--- src/rtl/fpencoder_seq_if.sv ---
// Handshake and operand/result bus of the multicycle IEEE-754 single-precision packer.
interface fpencoder_seq_if #(
    parameter int unsigned MANT_W = 48
);
    logic              in_valid;
    logic              in_ready;
    logic              in_sign;
    logic [9:0]        in_exp;
    logic [MANT_W-1:0] in_mant;
    logic              in_inf;
    logic              in_nan;
    logic              out_valid;
    logic              out_ready;
    logic [31:0]       out_result;
    logic [3:0]        out_flags;

    modport master (
        output in_valid, in_sign, in_exp, in_mant, in_inf, in_nan, out_ready,
        input  in_ready, out_valid, out_result, out_flags
    );

    modport slave (
        input  in_valid, in_sign, in_exp, in_mant, in_inf, in_nan, out_ready,
        output in_ready, out_valid, out_result, out_flags
    );
endinterface

--- src/rtl/fpencoder_seq.sv ---
// Multicycle single-precision packer: bit-serial normalize, round-to-nearest-even, pack + flags.
// Optional gradual underflow (subnormal results) enabled by defining FPENC_DENORM_EN.
module fpencoder_seq #(
    parameter int unsigned MANT_W = 48
) (
    input  logic             clk,
    input  logic             reset,
    fpencoder_seq_if.slave   bus
);
    localparam int unsigned EXP_W  = 12;
    localparam int unsigned FRAC_W = 23;
    localparam int unsigned HID    = MANT_W - 2;
    localparam int unsigned CAR    = MANT_W - 1;
    localparam logic [MANT_W-1:0] LOW_MASK = (MANT_W'(1) << (MANT_W - 26)) - MANT_W'(1);
    localparam logic signed [EXP_W-1:0] EMIN = -12'sd126;
    localparam logic signed [EXP_W-1:0] EMAX = 12'sd127;

    typedef enum logic [1:0] {IDLE, NORM, ROUND, DONE} state_t;

    state_t                    state;
    logic signed [EXP_W-1:0]   exp_q;
    logic [MANT_W-1:0]         mant_q;
    logic                      sticky_q;
    logic                      sign_q;
    logic                      in_ready_q;
    logic                      out_valid_q;
    logic [31:0]               result_q;
    logic [3:0]                flags_q;

    // Rounding datapath, evaluated from the normalized mantissa held in ROUND
    logic [FRAC_W-1:0]         frac_c;
    logic                      guard_c;
    logic                      sticky_all_c;
    logic                      inc_c;
    logic                      inexact_c;
    logic [FRAC_W:0]           frac_sum_c;
    logic                      frac_carry_c;
    logic [FRAC_W-1:0]         frac_rnd_c;
    logic signed [EXP_W-1:0]   exp_rnd_c;
    logic [7:0]                biased_c;
`ifdef FPENC_DENORM_EN
    logic                      hid_rnd_c;
`endif

    always_comb begin
        frac_c       = mant_q[MANT_W-3 -: FRAC_W];
        guard_c      = mant_q[MANT_W-26];
        sticky_all_c = sticky_q | (|(mant_q & LOW_MASK));
        inc_c        = guard_c & (sticky_all_c | frac_c[0]);
        inexact_c    = guard_c | sticky_all_c;
        frac_sum_c   = {1'b0, frac_c} + (FRAC_W+1)'(inc_c);
        frac_carry_c = frac_sum_c[FRAC_W];
        frac_rnd_c   = frac_sum_c[FRAC_W-1:0];
`ifdef FPENC_DENORM_EN
        // A subnormal carry lands in the hidden bit instead of bumping the exponent
        hid_rnd_c    = mant_q[HID] | frac_carry_c;
        exp_rnd_c    = exp_q + EXP_W'(frac_carry_c & mant_q[HID]);
`else
        exp_rnd_c    = exp_q + EXP_W'(frac_carry_c);
`endif
        biased_c     = 8'(exp_rnd_c + 12'sd127);
    end

    always_ff @(posedge clk) begin
        if (reset) begin
            state       <= IDLE;
            exp_q       <= '0;
            mant_q      <= '0;
            sticky_q    <= 1'b0;
            sign_q      <= 1'b0;
            in_ready_q  <= 1'b1;
            out_valid_q <= 1'b0;
            result_q    <= '0;
            flags_q     <= '0;
        end else begin
            case (state)
                IDLE: begin
                    if (bus.in_valid) begin
                        in_ready_q <= 1'b0;
                        if (bus.in_nan) begin
                            result_q    <= 32'h7FC0_0000;
                            flags_q     <= 4'b0000;
                            out_valid_q <= 1'b1;
                            state       <= DONE;
                        end else if (bus.in_inf) begin
                            result_q    <= {bus.in_sign, 8'hFF, 23'd0};
                            flags_q     <= 4'b0000;
                            out_valid_q <= 1'b1;
                            state       <= DONE;
                        end else if (bus.in_mant == '0) begin
                            result_q    <= {bus.in_sign, 31'd0};
                            flags_q     <= 4'b0001;
                            out_valid_q <= 1'b1;
                            state       <= DONE;
                        end else begin
                            sign_q   <= bus.in_sign;
                            exp_q    <= {{2{bus.in_exp[9]}}, bus.in_exp};
                            mant_q   <= bus.in_mant;
                            sticky_q <= 1'b0;
                            state    <= NORM;
                        end
                    end
                end
                NORM: begin
`ifdef FPENC_DENORM_EN
                    if (exp_q < EMIN) begin
                        mant_q   <= mant_q >> 1;
                        sticky_q <= sticky_q | mant_q[0];
                        exp_q    <= exp_q + 12'sd1;
                    end else if (mant_q[CAR]) begin
                        mant_q   <= mant_q >> 1;
                        sticky_q <= sticky_q | mant_q[0];
                        exp_q    <= exp_q + 12'sd1;
                        state    <= ROUND;
                    end else if (mant_q[HID] || exp_q == EMIN) begin
                        state <= ROUND;
                    end else begin
                        mant_q <= mant_q << 1;
                        exp_q  <= exp_q - 12'sd1;
                    end
`else
                    if (mant_q[CAR]) begin
                        mant_q   <= mant_q >> 1;
                        sticky_q <= sticky_q | mant_q[0];
                        exp_q    <= exp_q + 12'sd1;
                        state    <= ROUND;
                    end else if (mant_q[HID] || exp_q < EMIN) begin
                        state <= ROUND;
                    end else begin
                        mant_q <= mant_q << 1;
                        exp_q  <= exp_q - 12'sd1;
                    end
`endif
                end
                ROUND: begin
                    out_valid_q <= 1'b1;
                    state       <= DONE;
                    if (exp_rnd_c > EMAX) begin
                        result_q <= {sign_q, 8'hFF, 23'd0};
                        flags_q  <= 4'b1010;
`ifdef FPENC_DENORM_EN
                    end else begin
                        result_q <= {sign_q, hid_rnd_c ? biased_c : 8'h00, frac_rnd_c};
                        flags_q  <= {1'b0, ~hid_rnd_c & inexact_c, inexact_c,
                                     ~hid_rnd_c & (frac_rnd_c == '0)};
                    end
`else
                    end else if (exp_rnd_c < EMIN) begin
                        result_q <= {sign_q, 31'd0};
                        flags_q  <= 4'b0111;
                    end else begin
                        result_q <= {sign_q, biased_c, frac_rnd_c};
                        flags_q  <= {2'b00, inexact_c, 1'b0};
                    end
`endif
                end
                DONE: begin
                    if (bus.out_ready) begin
                        out_valid_q <= 1'b0;
                        in_ready_q  <= 1'b1;
                        state       <= IDLE;
                    end
                end
                default: state <= IDLE;
            endcase
        end
    end

    assign bus.in_ready   = in_ready_q;
    assign bus.out_valid  = out_valid_q;
    assign bus.out_result = result_q;
    assign bus.out_flags  = flags_q;
endmodule

--- src/flat_wrapper.sv ---
// flat-port wrapper written by rule: the top's interface ports become plain ports
module fpencoder_seq_flat 
#(
    parameter int unsigned MANT_W = 48
)
  (clk, reset, bus_in_valid, bus_in_sign, bus_in_exp, bus_in_mant, bus_in_inf, bus_in_nan, bus_out_ready, bus_in_ready, bus_out_valid, bus_out_result, bus_out_flags);
  fpencoder_seq_if #(.MANT_W(MANT_W)) bus_i ();
  input  logic clk;
  input  logic reset;
  input wire logic [$bits(bus_i.in_valid)-1:0] bus_in_valid;
  input wire logic [$bits(bus_i.in_sign)-1:0] bus_in_sign;
  input wire logic [$bits(bus_i.in_exp)-1:0] bus_in_exp;
  input wire logic [$bits(bus_i.in_mant)-1:0] bus_in_mant;
  input wire logic [$bits(bus_i.in_inf)-1:0] bus_in_inf;
  input wire logic [$bits(bus_i.in_nan)-1:0] bus_in_nan;
  input wire logic [$bits(bus_i.out_ready)-1:0] bus_out_ready;
  output wire logic [$bits(bus_i.in_ready)-1:0] bus_in_ready;
  output wire logic [$bits(bus_i.out_valid)-1:0] bus_out_valid;
  output wire logic [$bits(bus_i.out_result)-1:0] bus_out_result;
  output wire logic [$bits(bus_i.out_flags)-1:0] bus_out_flags;
  assign bus_i.in_valid = bus_in_valid;
  assign bus_i.in_sign = bus_in_sign;
  assign bus_i.in_exp = bus_in_exp;
  assign bus_i.in_mant = bus_in_mant;
  assign bus_i.in_inf = bus_in_inf;
  assign bus_i.in_nan = bus_in_nan;
  assign bus_i.out_ready = bus_out_ready;
  assign bus_in_ready = bus_i.in_ready;
  assign bus_out_valid = bus_i.out_valid;
  assign bus_out_result = bus_i.out_result;
  assign bus_out_flags = bus_i.out_flags;
  fpencoder_seq #(.MANT_W(MANT_W)) u_core (.clk(clk), .reset(reset), .bus(bus_i));
endmodule
--- config.mk ---
export PLATFORM = asap7
export DESIGN_NAME = fpencoder_seq_flat
export DESIGN_NICKNAME = d
export VERILOG_FILES = /design/src/rtl/fpencoder_seq_if.sv /design/src/rtl/fpencoder_seq.sv /design/src/flat_wrapper.sv
export SDC_FILE = /design/constraint.sdc
export NUM_CORES = 1
export LEC_CHECK = 0
export BUFFER_PORTS_ARGS = -buffer_cell BUFx3_ASAP7_75t_R
export CORE_MARGIN = 1
export CORE_UTILIZATION = 29
export CORNER = BC
export CTS_CLUSTER_SIZE = 14
export DETAILED_ROUTE_END_ITERATION = 10
export PLACE_DENSITY = 0.6
export SLEW_MARGIN = 40
export SYNTH_ARGS = -nofsm -noshare
export SYNTH_HDL_FRONTEND = slang
export SYNTH_SLANG_ARGS = --single-unit
--- constraint.sdc ---
# times in ps, capacitances in fF
create_clock -name clk -period 380 [get_ports clk]
set_input_delay 76 -clock clk [delete_from_list [all_inputs] [get_ports clk]]
set_output_delay 76 -clock clk [all_outputs]
set_load 1 [all_outputs]
==> summary.txt, run 1 <==
Timing
  • Max-slew headroom: between 50 and 60%
  • Final Hold Fails: 0
  • Final setup viols: 0
  • Crit path time final: 354 ps
  • Final Max Slew Viols: 0
  • Clock Skew: around 4.5 ps
  • Worst-Margin Slew: 147 ps
  • FMAX: about 2800 MHz
  • Final setup margin: 25.7 ps
  • TNS Setup: 0 ps
  • Hold Slack: 41.6 ps
  • Unrepaired setup endpoints after global routing: false
  • Tcrit/Tclk final: 93.2%

Worst setup path
  • Cell depth of the worst flop-to-flop path: 16
  • Critical path data required time: 433 ps
  • CP arrival: around 410 ps
  • Setup slack, reg-to-reg: 26 ps
  • Critical path type: flip-flop to flip-flop
  • Max FO, Critical Path: 5
  • Worst setup EP type: flip-flop
  • RR Endpoint: u_core.exp_q[10]$_SDFFE_PP0P_
  • Reg2reg start: u_core.mant_q[47]$_SDFFE_PP0P_
  • Startpoint class of the critical path: flip-flop

Min path
  • Worst hold path class: flip-flop to flip-flop
  • WHS Path Cells: 1
  • WHS Endpoint: u_core.bus.out_valid$_SDFFE_PP0P_
  • Worst Hold Launch: u_core.bus.out_valid$_SDFFE_PP0P_

Logic synthesis
  • Adder-Cell Fraction of Synth Area: 1.22%
  • Post-Synthesis Cells: between 800 and 900
  • Post-synthesis compound-gate area fraction: roughly 31%
  • Top cells by area, synth: DFFHQNx1 30%, OA211x2 12%, AOI21x1 8.8%
  • Synthesized-area fraction occupied by xor and xnor cells: under 10%
  • Synth top area share: 29.6%
  • #FFs+latches synth: 102
  • Synthesized Nets: 921
  • Synthesized area: 100 sq um
  • Total number of yosys warnings: 1
  • Simple-gate share of the synthesized area: 23.1%
  • Largest family of logic cells by synthesized area: compound AO/OA/AOI/OAI gates
  • Seq/Total Area, Yosys: 29.6%
  • Yosys cell types: 31
  • Synth area leader: DFFHQNx1
  • Mean post-synth cell area: 0.118 sq um

Clocking
  • Post-CTS sizing: 0
  • Post-CTS Repair Setup Buffers: 0
  • TritonCTS clock tree: done
  • CTS Root Cell: BUFx4
  • Clk Latency, worst-skew pair: between 50 and 60 ps
  • H-tree depth: 3
  • Sink Count: 102
  • Clock Path Buffers: 2
  • Clock Pin Slew Worst Setup and Hold Paths: roughly 25 ps
  • CTS Buf Count: 9
  • Post-CTS Hold Buffers: 0

Status
  • Status: finished clean

Detailed routing
  • Via count of the routed design: roughly 7,700
  • Routed wl M4: roughly 170 um
  • Drt drc: 0
  • DR WL M3: 1.01 mm
  • DR WL/cell: ~2.2 um
  • Drt pass-1 iters: 3
  • WL final: roughly 2.3 mm
  • Routed M2 length: slightly above 1 mm
  • Post-detailed-route count of antenna-violating nets: 0
  • DRT iter0 DRCs: roughly 220
  • Vias/cell: 7.38
  • Max layer used: M5

Layout
  • Final core occ: 32.9%
  • Share of layout cells above drive strength 1: approximately a third
  • N_diodes: 0
  • Nets: around 980
  • Layout area overhead: 11.6%

Global routing
  • Gr ovfl total: 0
  • Pin count of the biggest net entering global routing: 61
  • Gr usage total: 6.45%
  • Vias in the first global route: 6,986
  • First-pass GRT wire length: approximately 3.6 mm

Run
  • Max-cap viol count: 0

Placed design
  • Final HPWL DP: ~1.6 mm
  • Pre-CTS WS: 19.3 ps
  • Gpl congestion: ~0.56
  • Port bufs: 102

Floorplanning
  • Starting density of the core: between 20 and 30%
  • I/O pin total: 103
  • Core footprint: between 300 and 400 sq um
  • Die width: 20.6 um
  • Core Rows: 68
  • Die area: between 400 and 500 sq um
  • Die Y: approximately 21 um

Pwr
  • Pleak: 68.8 nW
  • PwrDens: 13,500 nW/um^2
  • VDD IR-drop max: 0.00270 V
-- metrics by stage --
stage | area (sq um) | total power, W | cells
after floorplan | 101 | 0.00119 | 850
after global placement | 110 | 0.00128 | 1030
after detailed placement | 110 | 0.00128 | 1030
after CTS | 112 | 0.00152 | 1046
after global routing | 112 | 0.00157 | 1046
final | 112 | 0.00152 | 1046
-- placed cells by master (no fill, tap or decap), types with 19 or more instances in the layout --
cell      count
NAND2x1      71
OA211x2     105
OR4x1        40
DFFHQNx1    102
AND3x1       19
AO21x1       53
AOI21x1      76
XNOR2x2      22
INVx1       108
BUFx3       120
OR3x1        73
-- metal layers --
layer / global-route usage (%) / up-vias
M7: 0 / -
M2: 16.6 / 4195
M4: 1.42 / 65
M6: 0 / 0
M5: 1.84 / 0
M1: - / 3083
M3: 11.7 / 377
-- state kept, by name (all words and copies together) (netlist names) --
| name | cells |
|---|---|
| u_core.state | 2 |
| u_core.mant_q | 48 |
| u_core.sign_q | 1 |
| u_core.exp_q | 12 |
| u_core.bus.out_valid | 1 |
| u_core.bus.out_result | 32 |
| u_core.bus.in_ready | 1 |
| u_core.sticky_q | 1 |
| u_core.bus.out_flags | 4 |
-- cell usage after synthesis (all sizes together) --
| library cell | n |
|---|---|
| AND2 | 16 |
| AND3 | 19 |
| AND4 | 8 |
| AND5 | 2 |
| AO21 | 53 |
| AO221 | 1 |
| AO32 | 1 |
| AOI21 | 76 |
| AOI211 | 1 |
| AOI22 | 1 |
| AOI221 | 6 |
| BUF | 79 |
| DFFHQN | 102 |
| FA | 6 |
| INV | 109 |
| NAND2 | 73 |
| NOR2 | 7 |
| OA21 | 10 |
| OA211 | 105 |
| OA31 | 3 |
| OAI21 | 13 |
| OAI22 | 2 |
| OR2 | 7 |
| OR3 | 73 |
| OR4 | 40 |
| OR5 | 9 |
| XNOR2 | 23 |
| XOR2 | 5 |
-- critical path, cell delays in order (launching register included) --
cell and delay [ps]:
DFFHQNx1 45, INVx2 15, FAx1 18, INVx1 20, AND4x1 19, OA21x2 17
AO21x1 18, FAx1 16, INVx1 14, FAx1 17, INVx1 15, FAx1 30
FAx1 24, XNOR2x2 26, XNOR2x2 24, AO21x1 14, OA211x2 22
-- power by group --
| group | total, W | leakage (nW) | internal, W | switching [W] |
|---|---|---|---|---|
| clock | 0.000251 | 1.45 | 0.0000784 | 0.000172 |
| combinational | 0.000677 | 50.9 | 0.000352 | 0.000325 |
| sequential | 0.000588 | 16.5 | 0.000504 | 0.0000844 |
-- how the worst max path moves through the flow --
stage,start,end,slack (ps),cells past startpoint
CTS,u_core.mant_q[47]$_SDFFE_PP0P_,u_core.exp_q[10]$_SDFFE_PP0P_,25,16
detailed placement,u_core.mant_q[47]$_SDFFE_PP0P_,u_core.exp_q[10]$_SDFFE_PP0P_,19,16
floorplan,u_core.mant_q[47]$_SDFFE_PP0P_,u_core.exp_q[10]$_SDFFE_PP0P_,5,17
global route,u_core.mant_q[47]$_SDFFE_PP0P_,u_core.exp_q[10]$_SDFFE_PP0P_,12,16
finish,u_core.mant_q[47]$_SDFFE_PP0P_,u_core.exp_q[10]$_SDFFE_PP0P_,26,16
global placement,u_core.mant_q[47]$_SDFFE_PP0P_,u_core.exp_q[10]$_SDFFE_PP0P_,24,16
-- cell families after synthesis --
group / count (synthesis)
AO/OA/AOI/OAI: 272
AND/OR/NAND/NOR: 254
buffers and inverters: 188
flip-flops: 102
XOR/XNOR: 28
adder cells (fa/ha/maj): 6
-- area by class of cell --
| class | instances | area [sq um] |
|---|---|---|
| clock buffer | 9 | 0.919 |
| fill | 1672 | 229 |
| inverter | 109 | 4.78 |
| multi-input combinational | 560 | 60.1 |
| timing repair buffer | 123 | 10.9 |
| tap | 136 | 3.97 |
| sequential | 102 | 29.7 |
| clock inverter | 7 | 1.65 |
Note: power is estimated with default switching activity, not from simulation.
==> run 2, diff against run 1 <==
- ABC_AREA: default -> 1
==> run 2 against run 1 <==
Clock-buffer cell count rose by 1; die area rose by 11%; critical endpoint is now u_core.bus.out_result[0]$_SDFFE_PP0P_; cell area rose by 13%; via count rose by 3.8%.
==> summary.txt, run 2 <==
Status
  • Status: finished clean

Worst setup path
  • Worst setup EP type: flip-flop
  • RR Endpoint: u_core.bus.out_result[0]$_SDFFE_PP0P_
  • CP startpoint: u_core.mant_q[25]$_SDFFE_PP0P_
  • Startpoint class of the critical path: flip-flop
  • Cell depth of the worst flop-to-flop path: 14 (-2)
  • Reg2reg start: u_core.mant_q[25]$_SDFFE_PP0P_
  • CP arrival: 389 ps (-18 ps)
  • Setup slack, reg-to-reg: 39 ps (+13 ps)
  • Critical path type: flip-flop to flip-flop
  • Max FO, Critical Path: 20 (+15)
  • Crit path capture: u_core.bus.out_result[0]$_SDFFE_PP0P_
  • Critical path data required time: 428 ps (-5 ps)

Detailed routing
  • Via count of the routed design: 8,010 (+3.8%)
  • WL final: 2.51 mm (+10%)
  • Vias/cell: 7.16 (-3.0%)
  • Post-detailed-route count of antenna-violating nets: 0 (unchanged)
  • Drt pass-1 iters: 4 (+1)
  • Routed wl M4: 198 um (+17%)
  • DR WL/cell: 2.25 um (+3.0%)
  • Drt drc: 0 (unchanged)
  • DR WL M3: 1.14 mm (+13%)
  • Routed M2 length: 1.09 mm (+7.0%)
  • DRT iter0 DRCs: 121 (-44%)

Layout
  • Most frequent cells in the layout: 126 x INVx1, 117 x BUFx3, 112 x AOI21x1, 102 x DFFHQNx1, 74 x AO21x1
  • Final core occ: 33.0% (+0.093 points)
  • Fillers: 1,862 (+11%)
  • N_diodes: 0 (unchanged)
  • Commonest non-fill, non-tap cell in the layout: INVx1
  • Max reg flops: 48 (unchanged)
  • Most flops, register: u_core.mant_q
  • Post-route insts no fill: 1,119 (+7.0%)
  • Nets: 1,041 (+6.7%)
  • Share of layout cells above drive strength 1: 24.8% (-9.2 points)
  • Layout area overhead: 11.7%

Logic synthesis
  • Synthesized area: 113 sq um (+13%)
  • Synth Flop Type: DFFHQNx1
  • Async SR Flop Fraction: 0% (unchanged)
  • Top cells by area, synth: DFFHQNx1 26%, AOI21x1 12%, OAI21x1 7.1%
  • Synthesized Nets: 971 (+5.4%)
  • Synth area leader: DFFHQNx1
  • Commonest cells in the synthesized netlist: 127 x INVx1, 112 x AOI21x1, 102 x DFFHQNx1, 74 x AO21x1, 69 x OAI21x1
  • Total number of yosys warnings: 1 (unchanged)
  • Yosys cell types: 33 (+6.5%)
  • Synth top area share: 26.3% (-3.3 points)
  • #FFs+latches synth: 102 (unchanged)
  • Mean post-synth cell area: 0.126 sq um (+6.3%)
  • Seq/Total Area, Yosys: 26.3% (-3.3 points)
  • Post-Synthesis Cells: 900 (+5.9%)
  • Most frequent cell after synthesis: INVx1

Timing
  • Final Hold Fails: 0 (unchanged)
  • Final Max Slew Viols: 0 (unchanged)
  • Unrepaired setup endpoints after global routing: false
  • Max-slew headroom: 42.4% (-12 points)
  • FMAX: 2930 MHz (+4.0%)
  • Clock Skew: 4.56 ps (+0.0848 ps)
  • Final setup margin: 39.2 ps (+13.5 ps)
  • Tcrit/Tclk final: 89.7% (-3.5 points)
  • TNS Setup: 0 ps (unchanged)
  • Hold Slack: 36.4 ps (-5.18 ps)
  • Final setup viols: 0 (unchanged)
  • Worst-Margin Slew: 184 ps (+37.6 ps)
  • Crit path time final: 341 ps (-13.5 ps)

Global routing
  • Gr usage total: 6.48% (+0.029 points)
  • M2 Use GR: 16.3% (-0.33 points)
  • GR Util M3: 11.8% (+0.15 points)
  • Busiest grt layer: M2
  • GR Layer Usage M4: 1.93% (+0.51 points)
  • Vias in the first global route: 7,404 (+6.0%)
  • Pin count of the biggest net entering global routing: 95 (+56%)
  • Gr ovfl total: 0 (unchanged)
  • First-pass GRT wire length: 3.98 mm (+10%)

Placed design
  • Dpl cells: 1,103 (+7.1%)
  • Gpl congestion: 0.540 (-3.3%)
  • Port bufs: 102 (unchanged)
  • Pre-CTS WS: 36.3 ps (+17.0 ps)
  • Final HPWL DP: 1.94 mm (+18%)

Floorplanning
  • Die width: 21.7 um (+5.5%)
  • Die area: 473 sq um (+11%)
  • Die Y: 21.7 um (+5.5%)
  • Core Rows: 72 (+5.9%)
  • I/O pin total: 103 (unchanged)
  • Core footprint: 383 sq um (+12%)
  • Starting density of the core: 29.5% (+0.046 points)

Clocking
  • CTS Buf Count: 9 (unchanged)
  • Post-CTS Repair Setup Buffers: 0 (unchanged)
  • H-tree depth: 3 (unchanged)
  • TritonCTS clock tree: done
  • Post-CTS sizing: 0 (unchanged)
  • Clock Path Buffers: 2 (unchanged)
  • CTS Root Cell: BUFx4
  • Clock Pin Slew Worst Setup and Hold Paths: 24 ps (about the same)
  • Post-CTS Hold Buffers: 0 (unchanged)
  • Clk Latency, worst-skew pair: 53 ps (about the same)
  • Sink Count: 102 (unchanged)

Pwr
  • Pleak: 72.1 nW (+4.7%)
  • Comb pwr share: 52.3% (+7.6 points)
  • Sw frac: 44.7% (+6.4 points)
  • Clock share of power: 14.8% (-1.7 points)
  • Seq pwr share: 32.8% (-6.0 points)
  • VDD IR-drop max: 0.00444 V (+64%)
  • Sw power: 0.000830 W (+43%)
  • PwrDens: 14,700 nW/um^2 (+8.7%)
  • Pint: 0.00103 W (+9.8%)

Min path
  • Worst hold path class: input port to flip-flop

Run
  • Max-cap viol count: 0 (unchanged)
==> run 2: cell type report <==
type / instances / area, sq um / area share (%)
multi-input combinational: 605 / 72.4 / 57.4
inverter: 130 / 5.83 / 4.62
tap: 144 / 4.20 / 3.32
timing repair buffer: 122 / 11.3 / 8.91
clock inverter: 6 / 1.49 / 1.18
clock buffer: 10 / 1.36 / 1.07
sequential: 102 / 29.7 / 23.5
==> run 2: cells by family (layout without fill, tap and decap cells) <==
group,count (synthesis),count (layout),share of synthesized area (%)
AOI/OAI and AO/OA,339,339,34.6
xor gates and xnor gates,31,31,4.40
adders and majority gates,6,6,1.08
buffers and inverters,193,268,9.67
DFF,102,102,26.3
and+or+nand+nor,229,229,23.9
==> run 2: per-stage QoR <==
stage                     power, W  cell area, sq um
after floorplan            0.00148               113
after global placement     0.00160               123
after detailed placement   0.00160               123
after CTS                  0.00187               126
after global routing       0.00193               126
final                      0.00186               126
==> run 2: power groups by stage <==
stage	Sequential [W]	Clock, W	Combinational (W)
global placement	0.000626	0	0.000970
detailed placement	0.000627	0	0.000973
CTS	0.000610	0.000281	0.000975
finish	0.000609	0.000276	0.000972
global route	0.000616	0.000292	0.00102
floorplan	0.000604	0	0.000871
==> run 2: worst min-delay path by stage <==
stage / cells past startpoint / end / from
after floorplan: 1 / u_core.bus.out_valid$_SDFFE_PP0P_ / u_core.bus.out_valid$_SDFFE_PP0P_
after global placement: 1 / u_core.bus.out_valid$_SDFFE_PP0P_ / u_core.bus.out_valid$_SDFFE_PP0P_
after detailed placement: 1 / u_core.bus.out_valid$_SDFFE_PP0P_ / u_core.bus.out_valid$_SDFFE_PP0P_
after CTS: 3 / u_core.exp_q[4]$_SDFFE_PP0P_ / bus_in_exp[4]
after global routing: 3 / u_core.exp_q[4]$_SDFFE_PP0P_ / bus_in_exp[4]
final: 3 / u_core.exp_q[4]$_SDFFE_PP0P_ / bus_in_exp[4]
==> run 2: critical path, stage by stage (launching register included) <==
cell and delay [ps]:
DFFHQNx1 52, NOR2x1 18, NAND2x1 19, NOR2x2 16, NAND2x2 21, NOR3x2 23, NAND3x2 30, NOR2x2 17
XOR2x2 29, NOR2x2 9, NAND2x1 10, OAI21x1 11, BUFx6f 30, NAND3x1 22, AOI21x1 10
==> run 2: metal layers <==
layer / up-vias / part of all wire, %
M7: - / 0
M6: 0 / 0
M4: 52 / 7.9
M5: 0 / 3.0
M2: 4420 / 44
M1: 3178 / -
M3: 360 / 46
==> run 3, diff against run 2 <==
- CORE_UTILIZATION: 29 -> 54
- PLACE_DENSITY: 0.6 -> 0.9
==> run 3 against run 2 <==
Maximum frequency down 1.5%; global-route usage up 3.8 points; hold slack better by 1.2 ps; sequential share of layout area up 0.27 points; non-clock buffer count up 6; largest cell class unchanged; combinational power up 0.4%; first-iteration DRC count up 84%; clock power about the same; critical endpoint is now u_core.bus.out_result[12]$_SDFFE_PP0P_; clock skew down 0.62 ps; critical path depth unchanged; clock-buffer cell count up 2; routed wire length down 12%.
==> summary.txt, run 3 (synthesized netlist as in run 2, its figures left out) <==
Clocking
  • Clk Latency, worst-skew pair: 51 ps (about the same)
  • TritonCTS clock tree: done
  • Clock Path Buffers: 2 (unchanged)
  • Sink Count: 102 (unchanged)
  • Post-CTS sizing: 0 (unchanged)
  • CTS Root Cell: BUFx4
  • Clock Pin Slew Worst Setup and Hold Paths: 24 ps (about the same)
  • CTS Buf Count: 9 (unchanged)
  • Post-CTS Repair Setup Buffers: 0 (unchanged)
  • H-tree depth: 3 (unchanged)
  • Post-CTS Hold Buffers: 0 (unchanged)

Worst setup path
  • Cell depth of the worst flop-to-flop path: 14 (unchanged)
  • Crit path capture: u_core.bus.out_result[12]$_SDFFE_PP0P_
  • Max FO, Critical Path: 8 (-60%)
  • RR Endpoint: u_core.bus.out_result[12]$_SDFFE_PP0P_
  • Setup slack, reg-to-reg: 34 ps (-5 ps)
  • CP arrival: 384 ps (-5 ps)
  • Reg2reg start: u_core.mant_q[23]$_SDFFE_PP0P_
  • Startpoint class of the critical path: flip-flop
  • Critical path data required time: 418 ps (-10 ps)
  • Critical path type: flip-flop to flip-flop
  • CP startpoint: u_core.mant_q[23]$_SDFFE_PP0P_
  • Worst setup EP type: flip-flop

Layout
  • Final core occ: 60.5% (+28 points)
  • Fin area: 125 sq um (-1.1%)
  • Fillers: 1,029 (-45%)
  • Max reg flops: 48 (unchanged)
  • Most flops, register: u_core.mant_q
  • Seq. cell area: 29.7 sq um (unchanged)
  • Multi-input gate area: 72.4 sq um (unchanged)
  • Post-route insts no fill: 1,087 (-2.9%)
  • N_diodes: 0 (unchanged)
  • Commonest non-fill, non-tap cell in the layout: INVx1
  • Most frequent cells in the layout: 126 x INVx1, 123 x BUFx3, 112 x AOI21x1, 102 x DFFHQNx1, 74 x AO21x1
  • Nets: 1,047 (+0.58%)
  • Layout area overhead: 10.5%
  • Share of layout cells above drive strength 1: 25.3% (+0.46 points)

Pwr
  • Pleak: 72.3 nW (+0.39%)
  • Pint: 0.00104 W (+1.6%)
  • Sw frac: 43.8% (-0.87 points)
  • Clock share of power: 14.9% (about the same)
  • PwrDens: 14,900 nW/um^2 (+1.1%)
  • VDD IR-drop max: 0.00434 V (-2.4%)
  • Seq pwr share: 32.6% (-0.2 points)
  • Comb pwr share: 52.5% (+0.2 points)
  • Sw power: 0.000814 W (-1.9%)

Min path
  • Worst hold path class: input port to flip-flop

Floorplanning
  • Starting density of the core: 54.8% (+25 points)
  • Die area: 271 sq um (-43%)
  • I/O pin total: 103 (unchanged)
  • Core footprint: 206 sq um (-46%)
  • Core Rows: 53 (-26%)
  • Die width: 16.5 um (-24%)
  • Die Y: 16.5 um (-24%)

Global routing
  • Gr ovfl total: 0 (unchanged)
  • Vias in the first global route: 7,721 (+4.3%)
  • Gr usage total: 10.3% (+3.8 points)
  • Pin count of the biggest net entering global routing: 45 (-53%)
  • First-pass GRT wire length: 3.68 mm (-7.6%)
  • M2 Use GR: 24.5% (+8.2 points)
  • Busiest grt layer: M2
  • GR Layer Usage M4: 2.21% (+0.28 points)
  • GR Util M3: 20.7% (+8.9 points)

Detailed routing
  • Vias/cell: 7.48 (+4.4%)
  • DRT iter0 DRCs: 223 (+84%)
  • Post-detailed-route count of antenna-violating nets: 0 (unchanged)
  • DR WL/cell: 2.04 um (-9.3%)
  • Drt drc: 0 (unchanged)
  • Via count of the routed design: 8,127 (+1.5%)
  • WL final: 2.22 mm (-12%)
  • Drt pass-1 iters: 4 (unchanged)

Placed design
  • Gpl congestion: 0.564 (+4.6%)
  • Final HPWL DP: 1.73 mm (-11%)
  • Port bufs: 102 (unchanged)
  • Placement Cell Area: 123 sq um (-0.71%)
  • Dpl cells: 1,071 (-2.9%)

Timing
  • FMAX: 2890 MHz (-1.5%)
  • Final Max Slew Viols: 0 (unchanged)
  • Worst-Margin Slew: 149 ps (-35.2 ps)
  • Final Hold Fails: 0 (unchanged)
  • Unrepaired setup endpoints after global routing: false
  • Final setup viols: 0 (unchanged)
  • TNS Setup: 0 ps (unchanged)
  • Tcrit/Tclk final: 91.0% (+1.3 points)
  • Crit path time final: 346 ps (+5.05 ps)
  • Max-slew headroom: 53.4% (+11 points)
  • Clock Skew: 3.94 ps (-0.625 ps)

Status
  • Status: finished clean

Run
  • Max-cap viol count: 0 (unchanged)
run 3: worst min path at each step:
stage	from	to	slack, ps	cells after the start
after global routing	bus_in_mant[27]	u_core.mant_q[27]$_SDFFE_PP0P_	36	3
after detailed placement	u_core.bus.out_valid$_SDFFE_PP0P_	u_core.bus.out_valid$_SDFFE_PP0P_	38	1
after CTS	bus_in_exp[4]	u_core.exp_q[4]$_SDFFE_PP0P_	36	3
final	bus_in_exp[4]	u_core.exp_q[4]$_SDFFE_PP0P_	38	3
after floorplan	u_core.bus.out_valid$_SDFFE_PP0P_	u_core.bus.out_valid$_SDFFE_PP0P_	35	1
after global placement	u_core.bus.out_valid$_SDFFE_PP0P_	u_core.bus.out_valid$_SDFFE_PP0P_	37	1
run 3: metrics by stage:
stage                     hold slack (ps)  worst slack, ps  total power [W]
final                                37.6             34.1          0.00186
after CTS                            35.8             35.8          0.00185
after global routing                 35.8             20.1          0.00191
after detailed placement             38.2             39.0          0.00159
after floorplan                      35.2           0.0173          0.00148
after global placement               37.2             43.1          0.00158
run 3: critical path, cell delays in order (launching register included):
cell and delay, ps:
DFFHQNx1 52, NOR2x2 19, NAND2x2 17, NOR2x2 16, NAND2x2 21, NOR3x2 23, NAND3x2 30, NOR2x2 16
XOR2x2 25, NOR2x2 10, NAND2x1 8, OAI21x1 36, BUFx3 34, NAND3x2 8, AOI21x1 9
run 3: layout make-up:
class | instances | share of cell area, %
Clock buffer | 12 | 1.37
Clock inverter | 4 | 0.479
Inverter | 130 | 4.67
Multi-Input combinational cell | 605 | 58.0
Sequential cell | 102 | 23.8
Tap cell | 106 | 2.47
Timing Repair Buffer | 128 | 9.20
run 3: layer usage:
layer | routed length, um | vias to the layer above
M7 | 0 | -
M6 | 0 | 0
M5 | 72 | 2
M4 | 227 | 78
M3 | 1100 | 508
M2 | 810 | 4350
M1 | - | 3189
run 3: power by group through the flow:
stage	Combinational, W	Sequential (W)	Clock [W]
final	0.000976	0.000605	0.000276
after global routing	0.00102	0.000610	0.000286
after CTS	0.000974	0.000605	0.000275
after detailed placement	0.000972	0.000622	0
after global placement	0.000960	0.000620	0
after floorplan	0.000871	0.000604	0
